<file path="config.mk">
export PLATFORM = ihp-sg13g2
export DESIGN_NAME = debug_port_tx
export DESIGN_NICKNAME = d
export VERILOG_FILES = /design/src/rtl/debug_port_tx.sv
export SDC_FILE = /design/constraint.sdc
export NUM_CORES = 1
export LEC_CHECK = 0
export BUFFER_PORTS_ARGS = -buffer_cell sg13g2_buf_4
export CAP_MARGIN = 10
export CORE_ASPECT_RATIO = 0.5
export CORE_MARGIN = 22
export CORE_UTILIZATION = 25
export DETAILED_ROUTE_END_ITERATION = 6
export PLACE_DENSITY = 0.42
export SLEW_MARGIN = 25
export SYNTH_ARGS = -nofsm -noshare
export SYNTH_HDL_FRONTEND = slang
export SYNTH_SLANG_ARGS = --single-unit
</file>
<file path="constraint.sdc">
create_clock -name clk -period 2 [get_ports clk]
set_input_delay 0.2 -clock clk [delete_from_list [all_inputs] [get_ports clk]]
set_output_delay 0.2 -clock clk [all_outputs]
set_load 0.005 [all_outputs]
</file>
<file path="src/rtl/debug_port_tx.sv">
// Debug-port consumer: snapshots the debug vector on trigger and sends it as a framed UART 8N1 stream.
// Optional trailing XOR checksum byte when DEBUG_TX_CHECKSUM_EN is defined.
module debug_port_tx #(
    parameter int unsigned DEBUG_BYTES  = 30,
    parameter int unsigned CLKS_PER_BIT = 104,
    parameter logic [7:0]  SYNC_BYTE    = 8'hA5
) (
    input  logic                       clk,
    input  logic                       nreset,
    input  logic [8:DEBUG_BYTES*8-1]   debug_port_vector,
    input  logic                       trigger,
    output logic                       uart_tx,
    output logic                       busy,
    output logic                       frame_done
);

    localparam int unsigned CW = (CLKS_PER_BIT > 1) ? $clog2(CLKS_PER_BIT) : 1;
    localparam int unsigned IW = $clog2(DEBUG_BYTES + 1);

    localparam logic [CW-1:0] CNT_LAST   = CW'(CLKS_PER_BIT - 1);
    localparam logic [CW-1:0] CNT_PENULT = CW'(CLKS_PER_BIT - 2);
`ifdef DEBUG_TX_CHECKSUM_EN
    localparam logic [IW-1:0] LAST_BYTE  = IW'(DEBUG_BYTES);
`else
    localparam logic [IW-1:0] LAST_BYTE  = IW'(DEBUG_BYTES - 1);
`endif

    typedef enum logic [1:0] {StIdle, StStart, StData, StStop} state_e;

    state_e        state;
    logic [CW-1:0] baud_cnt;
    logic [2:0]    bit_idx;
    logic [IW-1:0] byte_idx;
    logic [7:0]    snap [1:DEBUG_BYTES-1];
    logic [7:0]    cur_byte;

`ifdef DEBUG_TX_CHECKSUM_EN
    logic [7:0] csum;
    logic [7:0] vec_xor;

    always_comb begin
        vec_xor = 8'h00;
        for (int unsigned k = 1; k < DEBUG_BYTES; k++) begin
            vec_xor = vec_xor ^ debug_port_vector[k*8 +: 8];
        end
    end
`endif

    // Snapshot is taken only on the accepting edge; the live vector is ignored mid-frame.
    always_ff @(posedge clk) begin
        if (!nreset && state == StIdle && trigger) begin
            for (int unsigned k = 1; k < DEBUG_BYTES; k++) begin
                snap[k] <= debug_port_vector[k*8 +: 8];
            end
`ifdef DEBUG_TX_CHECKSUM_EN
            csum <= vec_xor;
`endif
        end
    end

    always_comb begin
        cur_byte = SYNC_BYTE;
        for (int unsigned k = 1; k < DEBUG_BYTES; k++) begin
            if (byte_idx == IW'(k)) begin
                cur_byte = snap[k];
            end
        end
`ifdef DEBUG_TX_CHECKSUM_EN
        if (byte_idx == IW'(DEBUG_BYTES)) begin
            cur_byte = csum;
        end
`endif
    end

    always_ff @(posedge clk) begin
        if (nreset) begin
            state      <= StIdle;
            uart_tx    <= 1'b1;
            busy       <= 1'b0;
            frame_done <= 1'b0;
            baud_cnt   <= '0;
            bit_idx    <= '0;
            byte_idx   <= '0;
        end else begin
            frame_done <= 1'b0;
            unique case (state)
                StIdle: begin
                    if (trigger) begin
                        state    <= StStart;
                        busy     <= 1'b1;
                        uart_tx  <= 1'b0;
                        baud_cnt <= '0;
                        byte_idx <= '0;
                    end
                end
                StStart: begin
                    if (baud_cnt == CNT_LAST) begin
                        state    <= StData;
                        baud_cnt <= '0;
                        bit_idx  <= '0;
                        uart_tx  <= cur_byte[0];
                    end else begin
                        baud_cnt <= baud_cnt + 1'b1;
                    end
                end
                StData: begin
                    if (baud_cnt == CNT_LAST) begin
                        baud_cnt <= '0;
                        if (bit_idx == 3'd7) begin
                            state   <= StStop;
                            uart_tx <= 1'b1;
                        end else begin
                            bit_idx <= bit_idx + 3'd1;
                            uart_tx <= cur_byte[bit_idx + 3'd1];
                        end
                    end else begin
                        baud_cnt <= baud_cnt + 1'b1;
                    end
                end
                StStop: begin
                    // Leave one cycle early so the idle cycle doubles as the final stop-bit cycle
                    // and a held trigger restarts with no idle gap.
                    if (byte_idx == LAST_BYTE && baud_cnt == CNT_PENULT) begin
                        state      <= StIdle;
                        busy       <= 1'b0;
                        frame_done <= 1'b1;
                        baud_cnt   <= '0;
                    end else if (baud_cnt == CNT_LAST) begin
                        state    <= StStart;
                        byte_idx <= byte_idx + 1'b1;
                        uart_tx  <= 1'b0;
                        baud_cnt <= '0;
                    end else begin
                        baud_cnt <= baud_cnt + 1'b1;
                    end
                end
                default: state <= StIdle;
            endcase
        end
    end

endmodule

</file>
==> summary.md, run 1 <==
| Metric | Value |
|---|---|
| Status | finished clean |
| Fraction of layout cells with a size suffix above 1 | 22.0% |
| Slew @ Worst Pin | roughly 430 ps |
| Crit Path Category | flop to flop |
| Reg-to-reg endpoint | uart_tx |
| Number of max-cap violations | 0 |
| GR Overflow Total | 0 |
| Synthesized instance count | 1,104 |
| Synth top area share | 55.8% |
| Clk network pwr share | 31.9% |
| Setup slack after layout | between 60 and 70 ps |
| Hold Path End | snap[0][178] |
| Sequential area share after synthesis | 55.8% |
| Starting density of the core | 25.3% |
| Max Fanout on Critical Path | 7 |
| Rows | 55 |
| Final max-slew violation count | 0 |
| Worst hold path startpoint | debug_port_vector[181] |
| Max_slew headroom | between 80 and 90% |
| CTS tree | built |
| Max Clock Freq | 0.518 GHz |
| N_taps | 0 |
| Leak | 3770 nW |
| Drt first pass iters | 4 |
| Reg clk slew, reported paths | 30 ps |
| Worst-skew pair later-pin latency | approximately 270 ps |
| Worst Setup Start Kind | flop |
| DRT antenna net count | 0 |
| Syn Area/Cell | between 20 and 25 um2 |
| Fin area | 0.0303 mm2 |
| Largest net degree at the start of global routing | 9 |
| Setup TNS Final | 0 ps |
| Vias per inst | 5.58 |
| R2r worst-path depth | 10 |
| RR Startpoint | byte_idx[4] |
| Antenna violations before repair | 0 |
| Chip width | between 400 and 500 um |
| CTS buffer count | 41 |
| Count leader, synth | dfrbpq_1 |
| Sw Pwr | between 2 and 3 mW |
| Final min period | 1930 ps |
| Ys Warns | 3 |
| Vias | 9,695 |
| Final-report setup violation count | 0 |
| VDD IR-drop max | 0.00611 V |
| Most instantiated cells after synthesis | 252 x dfrbpq_1, 211 x mux2_1, 71 x o21ai_1 |
| Leading area contributor after synthesis | dfrbpq_1 |
| Area grow syn2layout | 37.0% |
| Core Region | 0.0874 mm2 |
| Hold crit path type | input pin to flop |
| Worst reg-to-reg setup slack | 70 ps |
| Combinational share of power | 8.7% |
| Final GP Congestion | 0.519 |
| Final hold vios | 0 |
| Hold Path Stages | 3 |
| Clock skew | 7.72 ps |
| Die H | between 200 and 300 um |
| # hold bufs at CTS | 0 |
| CTS max path bufs | 3 |
| Mean routed wirelength per cell | 38.6 um |
| Max-fanout violation count | 0 |
| Global-route wire length before repair | 93,500 um |
| Worst Setup End Kind | flop |
| Root Driver | buf_16 |
| CTS Sinks | 252 |
| Htree depth | 3 |
| Largest family of logic cells by synthesized area | multiplexers |
| Final period utilization | between 90% and 100% |
| Die Footprint | roughly 0.12 mm2 |
| Crit path from | byte_idx[4] |
| Post-synth cell types | 35 |
| FF+latch count, synth | 252 |
| Internal Power | between 10 and 15 mW |
| Mux contribution to synthesized area | 17.3% |
| Reg power frac | 59.4% |
| Sw Share | 17.6% |
| Placed Area | 0.0283 mm2 |
| Dpl hpwl | 57,300 um |
| Simple-gate share of the synthesized area | roughly an eighth |
| Top Ports | between 200 and 250 |
| DP Worst Slack | -92.2 ps |
| Mapped Area | ~0.022 mm2 |
| Top FF cell, synth | dfrbpq_1 |
| Xor/xnor share of the synthesized area | 0.263% |
| Power Density | 473 mW/mm2 |
| Nets@finish | 1,972 |
| N_diodes | 0 |
| DRC | 0 |
| Final wirelength | 67,100 um |
| Crit path DAT | ~2100 ps |
| Synth top area cells | dfrbpq_1 56%, mux2_1 17%, o21ai_1 2.9% |
| Placed instance count | ~1,700 |
| IO Port Bufs | 237 |
| Total track usage | 7.25% |
| Hold WS | between 90 and 100 ps |
| Vias in the first global route | 10,791 |
| CP required | roughly 2100 ps |
| DRT iter0 DRCs | 406 |
| Post-synthesis compound-gate area fraction | 9.65% |
| Fin cells | 1,736 |
-- final cells by class --
cell class	instances	area, um2
clock inverters	1	10.9
tie cells	252	1830
fillers	5589	57100
flip-flops and latches	252	12300
inverters	42	229
multi-input cells	733	8880
clock buffers	41	1860
repair buffers	415	5150
-- flip-flops by register name, indices dropped and copies added (netlist names) --
name and cells:
busy 1, uart_tx 1, snap 232, state 2, baud_cnt 7, frame_done 1
bit_idx 3, byte_idx 5
-- worst max path at each step --
stage                     depth (start not counted)       to  slack (ps)
after detailed placement                         11  uart_tx         -90
after CTS                                        12  uart_tx           3
after global routing                             10  uart_tx          -8
final                                            10  uart_tx          70
after floorplan                                  10  uart_tx         620
after global placement                           11  uart_tx         -70
-- power by group through the flow --
stage / combinational, mW / clock [mW] / sequential [mW]
finish: 1.25 / 4.57 / 8.51
global route: 1.37 / 4.85 / 8.60
CTS: 1.26 / 4.65 / 8.54
detailed placement: 1.24 / 0 / 8.59
global placement: 1.24 / 0 / 8.59
floorplan: 0.778 / 0 / 8.24
-- per-stage QoR --
step	power (mW)	util, %
2_1_floorplan	9.02	-
3_3_place_gp	9.82	32.4
3_5_place_dp	9.83	32.4
4_1_cts	14.4	34.5
5_1_grt	14.8	34.7
6_report	14.3	34.7
-- timing repair --
item	4_1_cts	5_1_grt
gates resized for setup	3	20
endpoints found under the setup margin	1	1
setup buffers	0	5
pin swaps	1	11
-- cells by family (layout without fill, tap and decap cells) --
family          count (synthesis)  in the layout
simple gates                  311            311
flops                         252            252
mux                           211            211
compound gates                207            207
buf+inv                       118            499
xor+xnor                        4              4
other cells                     1            252
-- cells in the final DEF, fill, tap and decap left out, types with 24 or more instances in the layout --
cell type and count:
buf_4 254, tiehi 252, dfrbpq_1 251, mux2_1 211, buf_1 96, o21ai_1 71
a22oi_1 56, nand2_1 55, buf_2 53, nor2_1 52, a21oi_1 47, inv_1 42
buf_16 41, nor3_1 39, nand2b_1 28, nand3_1 24
-- worst max-delay path: stages (launching register included) --
cell and delay, ps:
dfrbpq_1 260, nand2b_1 210, buf_1 190, nor2_1 80, buf_1 150, a22oi_1 150
nand4_1 290, nor4_1 240, a21oi_1 70, a221oi_1 100, o21ai_1 70
-- routing by layer --
metal / GRT usage (%) / share of wire [%] / vias up / wire (um)
Metal4: 0.0106 / 1.1 / 4 / 744
Metal5: 0.0342 / 0.13 / - / 85
Metal3: 11.8 / 44 / 129 / 29200
Metal1: - / - / 5200 / -
Metal2: 17.8 / 55 / 4362 / 37000
Note: power is estimated with default switching activity, not from simulation.
==> run 2, diff against run 1 <==
--- a/config.mk
+++ b/config.mk
@@ -7,7 +7,7 @@
 export LEC_CHECK = 0
 export BUFFER_PORTS_ARGS = -buffer_cell sg13g2_buf_4
 export CAP_MARGIN = 10
-export CORE_ASPECT_RATIO = 0.5
+export CORE_ASPECT_RATIO = 0.6
 export CORE_MARGIN = 22
 export CORE_UTILIZATION = 25
 export DETAILED_ROUTE_END_ITERATION = 6
==> run 2 against run 1 <==
Maximum frequency rose by 3.9%. Register-to-register slack improved by 70 ps. Clock-buffer cell count did not move. Worst setup slack improved by 73 ps. Cell area fell by 1.1%. Global-route usage rose by 0.14 points. Die area fell by 0.62%. Via count fell by 1.5%. Clock power barely moved. Wire length rose by 0.92%. Sequential cell count did not move. Total power fell by 0.45%. Largest cell class unchanged.
==> summary.md, run 2 (synthesis gave the netlist of run 1 again) <==
| Metric | Value |
|---|---|
| Largest net degree at the start of global routing | 9 (unchanged) |
| DRT antenna net count | 0 (unchanged) |
| CP required | 2140 ps (about the same) |
| CP endpoint | uart_tx |
| Total track usage | 7.38% (+0.14 points) |
| Dpl hpwl | 57,200 um (about the same) |
| Final hold vios | 0 (unchanged) |
| Final-report setup violation count | 0 (unchanged) |
| Max reg flops | 232 (unchanged) |
| CTS tree | built |
| Grt Metal4 use | 0.0178% (+0.0071 points) |
| Placed instance count | 1,661 (-1.7%) |
| Nets@finish | 1,949 (-1.2%) |
| Crit path DAT | 1990 ps (-90 ps) |
| Drt first pass iters | 5 (+1) |
| Leak | 3750 nW (-0.51%) |
| WL Metal4 | 586 um (-21%) |
| N_diodes | 0 (unchanged) |
| Reg-to-reg endpoint | uart_tx |
| Rows | 60 (+9.1%) |
| Fillers | 5,596 (+0.13%) |
| Critical path's slowest cell | nor2_1 |
| GR Overflow Total | 0 (unchanged) |
| Max-fanout violation count | 0 (unchanged) |
| CTS max path bufs | 3 (unchanged) |
| Most common cell after layout, fill and taps aside | tiehi |
| Clock skew | 4.85 ps (-2.87 ps) |
| Worst-skew pair later-pin latency | 270 ps (about the same) |
| Largest registers | snap x232, baud_cnt x7, byte_idx x5 |
| Worst reg-to-reg setup slack | 140 ps (+70 ps) |
| Max_slew headroom | 78.5% (-4.5 points) |
| CTS Sinks | 252 (unchanged) |
| Chip width | 428 um (-7.9%) |
| Mean routed wirelength per cell | 39.5 um (+2.3%) |
| Most frequent cells in the layout | 252 x tiehi, 251 x dfrbpq_1, 246 x buf_4, 211 x mux2_1, 104 x buf_1 |
| Final wirelength | 67,700 um (+0.92%) |
| Die H | 274 um (+7.9%) |
| Crit Path Category | flop to flop |
| Final min period | 1860 ps (-73.2 ps) |
| N_taps | 0 (unchanged) |
| CP peak stage delay | 350 ps (+60 ps) |
| CP delay by family, top | simple AND/OR/NAND/NOR gates |
| R2r worst-path depth | 8 (-2) |
| Area grow syn2layout | 35.6% |
| Slew @ Worst Pin | 538 ps (+112 ps) |
| GRT Metal3 Usage | 14.0% (+2.3 points) |
| Vias per inst | 5.58 (-0.15%) |
| Core Region | 0.0870 mm2 (-0.50%) |
| Wl on Metal2 | 32,300 um (-13%) |
| Hold crit path type | input pin to flop |
| DRC | 0 (unchanged) |
| WP depth | 8 (-2) |
| RR Startpoint | byte_idx[2] |
| Final period utilization | 92.9% (-3.7 points) |
| Vias | 9,552 (-1.5%) |
| Vias in the first global route | 10,783 (-0.074%) |
| Worst Setup Start Kind | flop |
| Hold WS | 92.7 ps (-5.93 ps) |
| VDD IR-drop max | 0.00750 V (+23%) |
| Gr busiest metal | Metal2 |
| Top Ports | 238 (unchanged) |
| Global-route wire length before repair | 93,300 um (-0.25%) |
| Max Clock Freq | 0.538 GHz (+3.9%) |
| Power Density | 476 mW/mm2 (+0.63%) |
| IO Port Bufs | 237 (unchanged) |
| DRT iter0 DRCs | 466 (+15%) |
| Htree depth | 3 (unchanged) |
| Fin cells | 1,713 (-1.3%) |
| Die Footprint | 0.117 mm2 (-0.62%) |
| # hold bufs at CTS | 0 (unchanged) |
| Final max-slew violation count | 0 (unchanged) |
| Metal3 wire len | 34,500 um (+18%) |
| Root Driver | buf_16 |
| Overall power | 14.3 mW (-0.45%) |
| Starting density of the core | 25.4% (+0.13 points) |
| Status | finished clean |
| CTS buffer count | 41 (unchanged) |
| Reg clk slew, reported paths | 30 ps (about the same) |
| Worst Setup End Kind | flop |
| Top reg by flops | snap |
| Bufs and invs on worst path | 0 (-2) |
| Metal2 usage | 15.5% (-2.3 points) |
| Critical path cell sequence | nand3b_1 > nor2_1 > a221oi_1 > nor4_1 > a21oi_1 > o21ai_1 > a221oi_1 > o21ai_1 |
| Final GP Congestion | 0.531 (+2.3%) |
| Antenna violations before repair | 0 (unchanged) |
| Number of max-cap violations | 0 (unchanged) |
| Crit path from | byte_idx[2] |
| Max Fanout on Critical Path | 8 (+1) |
| Fraction of layout cells with a size suffix above 1 | 20.8% (-1.2 points) |
| RSZ-0062 raised after global routing | no |
==> run 2: cell count changes in the layout (fill, tap and decap cells not counted), moves of 6 or more <==
cell | previous run | this run
buf_4 | 254 | 246
buf_1 | 96 | 104
buf_8 | 12 | 6
buf_2 | 53 | 36
==> run 2: repair_timing <==
action / CTS / global route
pin swaps: 1 / 7
setup endpoints to repair: 1 / 1
gates resized for setup: 2 / 17
setup buffers: 0 / 10
==> run 2: how the worst min path moves through the flow <==
stage	endpoint	depth (start not counted)	slack, ps	from
after CTS	snap[0][178]	3	40	debug_port_vector[181]
after global routing	snap[0][178]	3	50	debug_port_vector[181]
after floorplan	snap[0][130]	2	280	snap[0][130]
final	snap[0][178]	3	90	debug_port_vector[181]
after global placement	snap[0][143]	2	300	snap[0][143]
after detailed placement	snap[0][143]	2	300	snap[0][143]
==> run 2: worst min-delay path, delay by kind of cell <==
family / cells / cell delay (ps)
AOI/OAI and AO/OA: 1 / 40
buffers and inverters: 1 / 60
and+or+nand+nor: 1 / 30
==> run 2: area by class of cell <==
| cell class | count | area (um2) | area share [%] |
|---|---|---|---|
| Sequential cell | 252 | 12300 | 41.2 |
| Multi-Input combinational cell | 733 | 8910 | 29.7 |
| Clock inverter | 1 | 10.9 | 0.0363 |
| Inverter | 42 | 232 | 0.775 |
| Clock buffer | 41 | 1860 | 6.20 |
| Timing Repair Buffer | 392 | 4790 | 16.0 |
| Tie cell | 252 | 1830 | 6.10 |
==> run 2: through the flow <==
stage	utilization (%)	setup TNS [ps]	instance area [um2]	setup slack (ps)
2_1_floorplan	-	0	23900	619
3_3_place_gp	32.1	0	27900	11.5
3_5_place_dp	32.1	-0.630	27900	-0.630
4_1_cts	34.3	0	29800	4.89
5_1_grt	34.5	0	30000	7.92
6_report	34.5	0	30000	143
==> run 2: routing by layer <==
layer / vias to the layer above / part of all wire, %
Metal3: 123 / 51
Metal1: 5138 / -
Metal4: 10 / 0.87
Metal2: 4281 / 48
Metal5: - / 0.37
==> run 2: report_power, final <==
part,total [mW],internal (mW),switching [mW]
logic,1.22,0.784,0.438
registers,8.47,8.00,0.467
clock network,4.57,2.99,1.58
==> run 3, diff against run 2 <==
--- a/config.mk
+++ b/config.mk
@@ -11,6 +11,7 @@
 export CORE_MARGIN = 22
 export CORE_UTILIZATION = 25
 export DETAILED_ROUTE_END_ITERATION = 6
+export HOLD_SLACK_MARGIN = 0.12
 export PLACE_DENSITY = 0.42
 export SLEW_MARGIN = 25
 export SYNTH_ARGS = -nofsm -noshare
==> run 3 against run 2 <==
Die area stayed put. Combinational power is 25% higher. Final cell count increased by 14%. Via count rose by 8.7%. Critical path depth is 2 higher. Global-route usage up 0.21 points. Clock-buffer cell count unchanged. Core utilization grew 4.4 points. Worst hold slack gained 150 ps. Sequential power barely moved. Sequential share of layout area is 4.6 points lower. Largest cell class unchanged.
==> summary.md, run 3 (synthesis gave the netlist of run 1 again) <==
| Metric | Value |
|---|---|
| Hold Path End | baud_cnt[0] |
| CTS max path bufs | 3 (unchanged) |
| Gr busiest metal | Metal2 |
| CP delay by family, top | simple AND/OR/NAND/NOR gates |
| Final min period | 1870 ps (+17.8 ps) |
| Hold Path Stages | 4 (+1) |
| Placed Area | 0.0279 mm2 (unchanged) |
| Fin area | 0.0338 mm2 (+13%) |
| Htree depth | 3 (unchanged) |
| Root Driver | buf_16 |
| Overall power | 14.6 mW (+2.1%) |
| Area grow syn2layout | 52.8% |
| Final hold vios | 0 (unchanged) |
| CTS buffer count | 41 (unchanged) |
| Sw Pwr | 2.53 mW (+2.0%) |
| Antenna violations before repair | 0 (unchanged) |
| Final-report setup violation count | 0 (unchanged) |
| Critical path's slowest cell | nor4_1 |
| Combinational share of power | 10.4% (+1.8 points) |
| Fillers | 5,376 (-3.9%) |
| Nets@finish | 2,182 (+12%) |
| DRT antenna net count | 0 (unchanged) |
| Global-route wire length before repair | 97,100 um (+4.0%) |
| DRC | 0 (unchanged) |
| Critical path cell sequence | buf_2 > buf_1 > nor2_1 > and2_1 > a22oi_1 > nor4_1 > nor2b_1 > a21o_1 > a221oi_1 > o21ai_1 |
| Worst reg-to-reg setup slack | 130 ps (-20 ps) |
| CP peak stage delay | 240 ps (-110 ps) |
| Max Fanout on Critical Path | 7 (-1) |
| Slew @ Worst Pin | 533 ps (-4.95 ps) |
| Starting density of the core | 25.4% (unchanged) |
| Reg-to-reg endpoint | uart_tx |
| Largest registers | snap x232, baud_cnt x7, byte_idx x5 |
| Leak | 3590 nW (-4.3%) |
| Rows | 60 (unchanged) |
| Max reg flops | 232 (unchanged) |
| Number of max-cap violations | 0 (unchanged) |
| Reg power frac | 58.2% (-1.2 points) |
| Fraction of layout cells with a size suffix above 1 | 18.3% (-2.5 points) |
| WL Metal4 | 675 um (+15%) |
| Core Region | 0.0870 mm2 (unchanged) |
| Final wirelength | 69,400 um (+2.6%) |
| Die H | 274 um (unchanged) |
| Sequential cell area | 0.0123 mm2 (unchanged) |
| Drt first pass iters | 5 (unchanged) |
| Power Density | 431 mW/mm2 (-9.4%) |
| IO Port Bufs | 237 (unchanged) |
| Top reg by flops | snap |
| Vias per inst | 5.34 (-4.3%) |
| CTS Sinks | 252 (unchanged) |
| Worst Setup End Kind | flop |
| Max-fanout violation count | 0 (unchanged) |
| Metal2 usage | 16.2% (+0.71 points) |
| Dpl hpwl | 57,200 um (unchanged) |
| Metal3 wire len | 34,700 um (+0.42%) |
| Fin cells | 1,946 (+14%) |
| RR Startpoint | byte_idx[3] |
| RSZ-0062 raised after global routing | no |
| Worst hold path startpoint | trigger |
| GR Overflow Total | 0 (unchanged) |
| Sw Share | 17.4% (about the same) |
| Hold crit path type | input pin to flop |
| Max Clock Freq | 0.533 GHz (-0.95%) |
| Top Ports | 238 (unchanged) |
| Mean routed wirelength per cell | 35.7 um (-9.7%) |
| Status | finished clean |
| Vias in the first global route | 11,767 (+9.1%) |
| GRT Metal3 Usage | 14.2% (+0.17 points) |
| CTS tree | built |
| Largest net degree at the start of global routing | 9 (unchanged) |
| Clk network pwr share | 31.4% (-0.6 points) |
| Internal Power | 12.0 mW (+2.1%) |
| Crit path DAT | 2020 ps (+30 ps) |
| Total track usage | 7.59% (+0.21 points) |
| N_taps | 0 (unchanged) |
| Placed instance count | 1,661 (unchanged) |
| Worst-skew pair later-pin latency | 270 ps (about the same) |
| VDD IR-drop max | 0.00751 V (+0.14%) |
| Clock skew | 4.05 ps (-0.799 ps) |
| Bufs and invs on worst path | 2 (+2) |
| Crit Path Category | flop to flop |
| Final period utilization | 93.7% (+0.89 points) |
| DRT iter0 DRCs | 434 (-6.9%) |
| Reg clk slew, reported paths | 30 ps (about the same) |
| Footprint of the multi-input gates | 0.00891 mm2 (unchanged) |
| Vias | 10,382 (+8.7%) |
| Final max-slew violation count | 0 (unchanged) |
| Wl on Metal2 | 33,800 um (+4.5%) |
| Final GP Congestion | 0.531 (unchanged) |
| CP required | 2140 ps (about the same) |
| Chip width | 428 um (unchanged) |
| Die Footprint | 0.117 mm2 (unchanged) |
| Grt Metal4 use | 0.0178% (unchanged) |
| N_diodes | 0 (unchanged) |
| Worst Setup Start Kind | flop |
| R2r worst-path depth | 10 (+2) |
| Max_slew headroom | 78.7% (+0.20 points) |
| Most frequent cells in the layout | 252 x tiehi, 251 x dfrbpq_1, 246 x buf_4, 233 x dlygate4sd3_1, 211 x mux2_1 |
| Most common cell after layout, fill and taps aside | tiehi |
## run 3: changes by cell type in the layout (fill, tap and decap cells not counted)
cell,before,now
dlygate4sd3_1,0,233
## run 3: metrics by stage
step	worst slack, ps	TNS, ps	utilization [%]	hold slack (ps)
finish	125	0	38.8	239
global route	7.93	0	38.8	210
CTS	4.89	0	38.6	186
detailed placement	-0.630	-0.630	32.1	303
global placement	11.5	0	32.1	302
floorplan	619	0	-	279
## run 3: layer usage
metal | up-vias | part of all wire (%)
Metal2 | 4636 | 49
Metal3 | 127 | 50
Metal5 | - | 0.45
Metal4 | 17 | 0.97
Metal1 | 5602 | -
## run 3: power groups by stage
stage / Sequential (mW) / Combinational, mW / Clock (mW)
after floorplan: 8.24 / 0.778 / 0
after global placement: 8.56 / 1.22 / 0
after detailed placement: 8.55 / 1.23 / 0
after CTS: 8.51 / 1.53 / 4.65
after global routing: 8.57 / 1.65 / 4.83
final: 8.47 / 1.52 / 4.57
## run 3: tightest hold or removal path: cells and delay by family
kind	cells	cell delay, ps
buffers and inverters	1	80
AOI/OAI and AO/OA	2	150
and+or+nand+nor	1	40
## run 3: cell type report
type	count	area share, %
Multi-Input combinational cell	733	26.4
Clock buffer	41	5.50
Sequential cell	252	36.5
Inverter	42	0.687
Tie cell	252	5.41
Clock inverter	1	0.0322
Timing Repair Buffer	625	25.4
## run 3: how the worst max path moves through the flow
stage / from / endpoint / slack, ps / depth (start not counted)
final: byte_idx[3] / uart_tx / 130 / 10
after global routing: byte_idx[2] / uart_tx / 8 / 8
after CTS: byte_idx[0] / uart_tx / 5 / 11
after detailed placement: byte_idx[2] / uart_tx / -0.6 / 10
after global placement: byte_idx[0] / uart_tx / 10 / 11
after floorplan: byte_idx[1] / uart_tx / 620 / 10
## run 3: repair_timing
item / in CTS / in global routing
hold buffers: 233 / 0
hold endpoints to repair: 235 / 0
cloned: 0 / 0
setup buffers: 0 / 10
endpoints found under the setup margin: 1 / 1
gates resized for setup: 2 / 17
pin swaps: 1 / 7
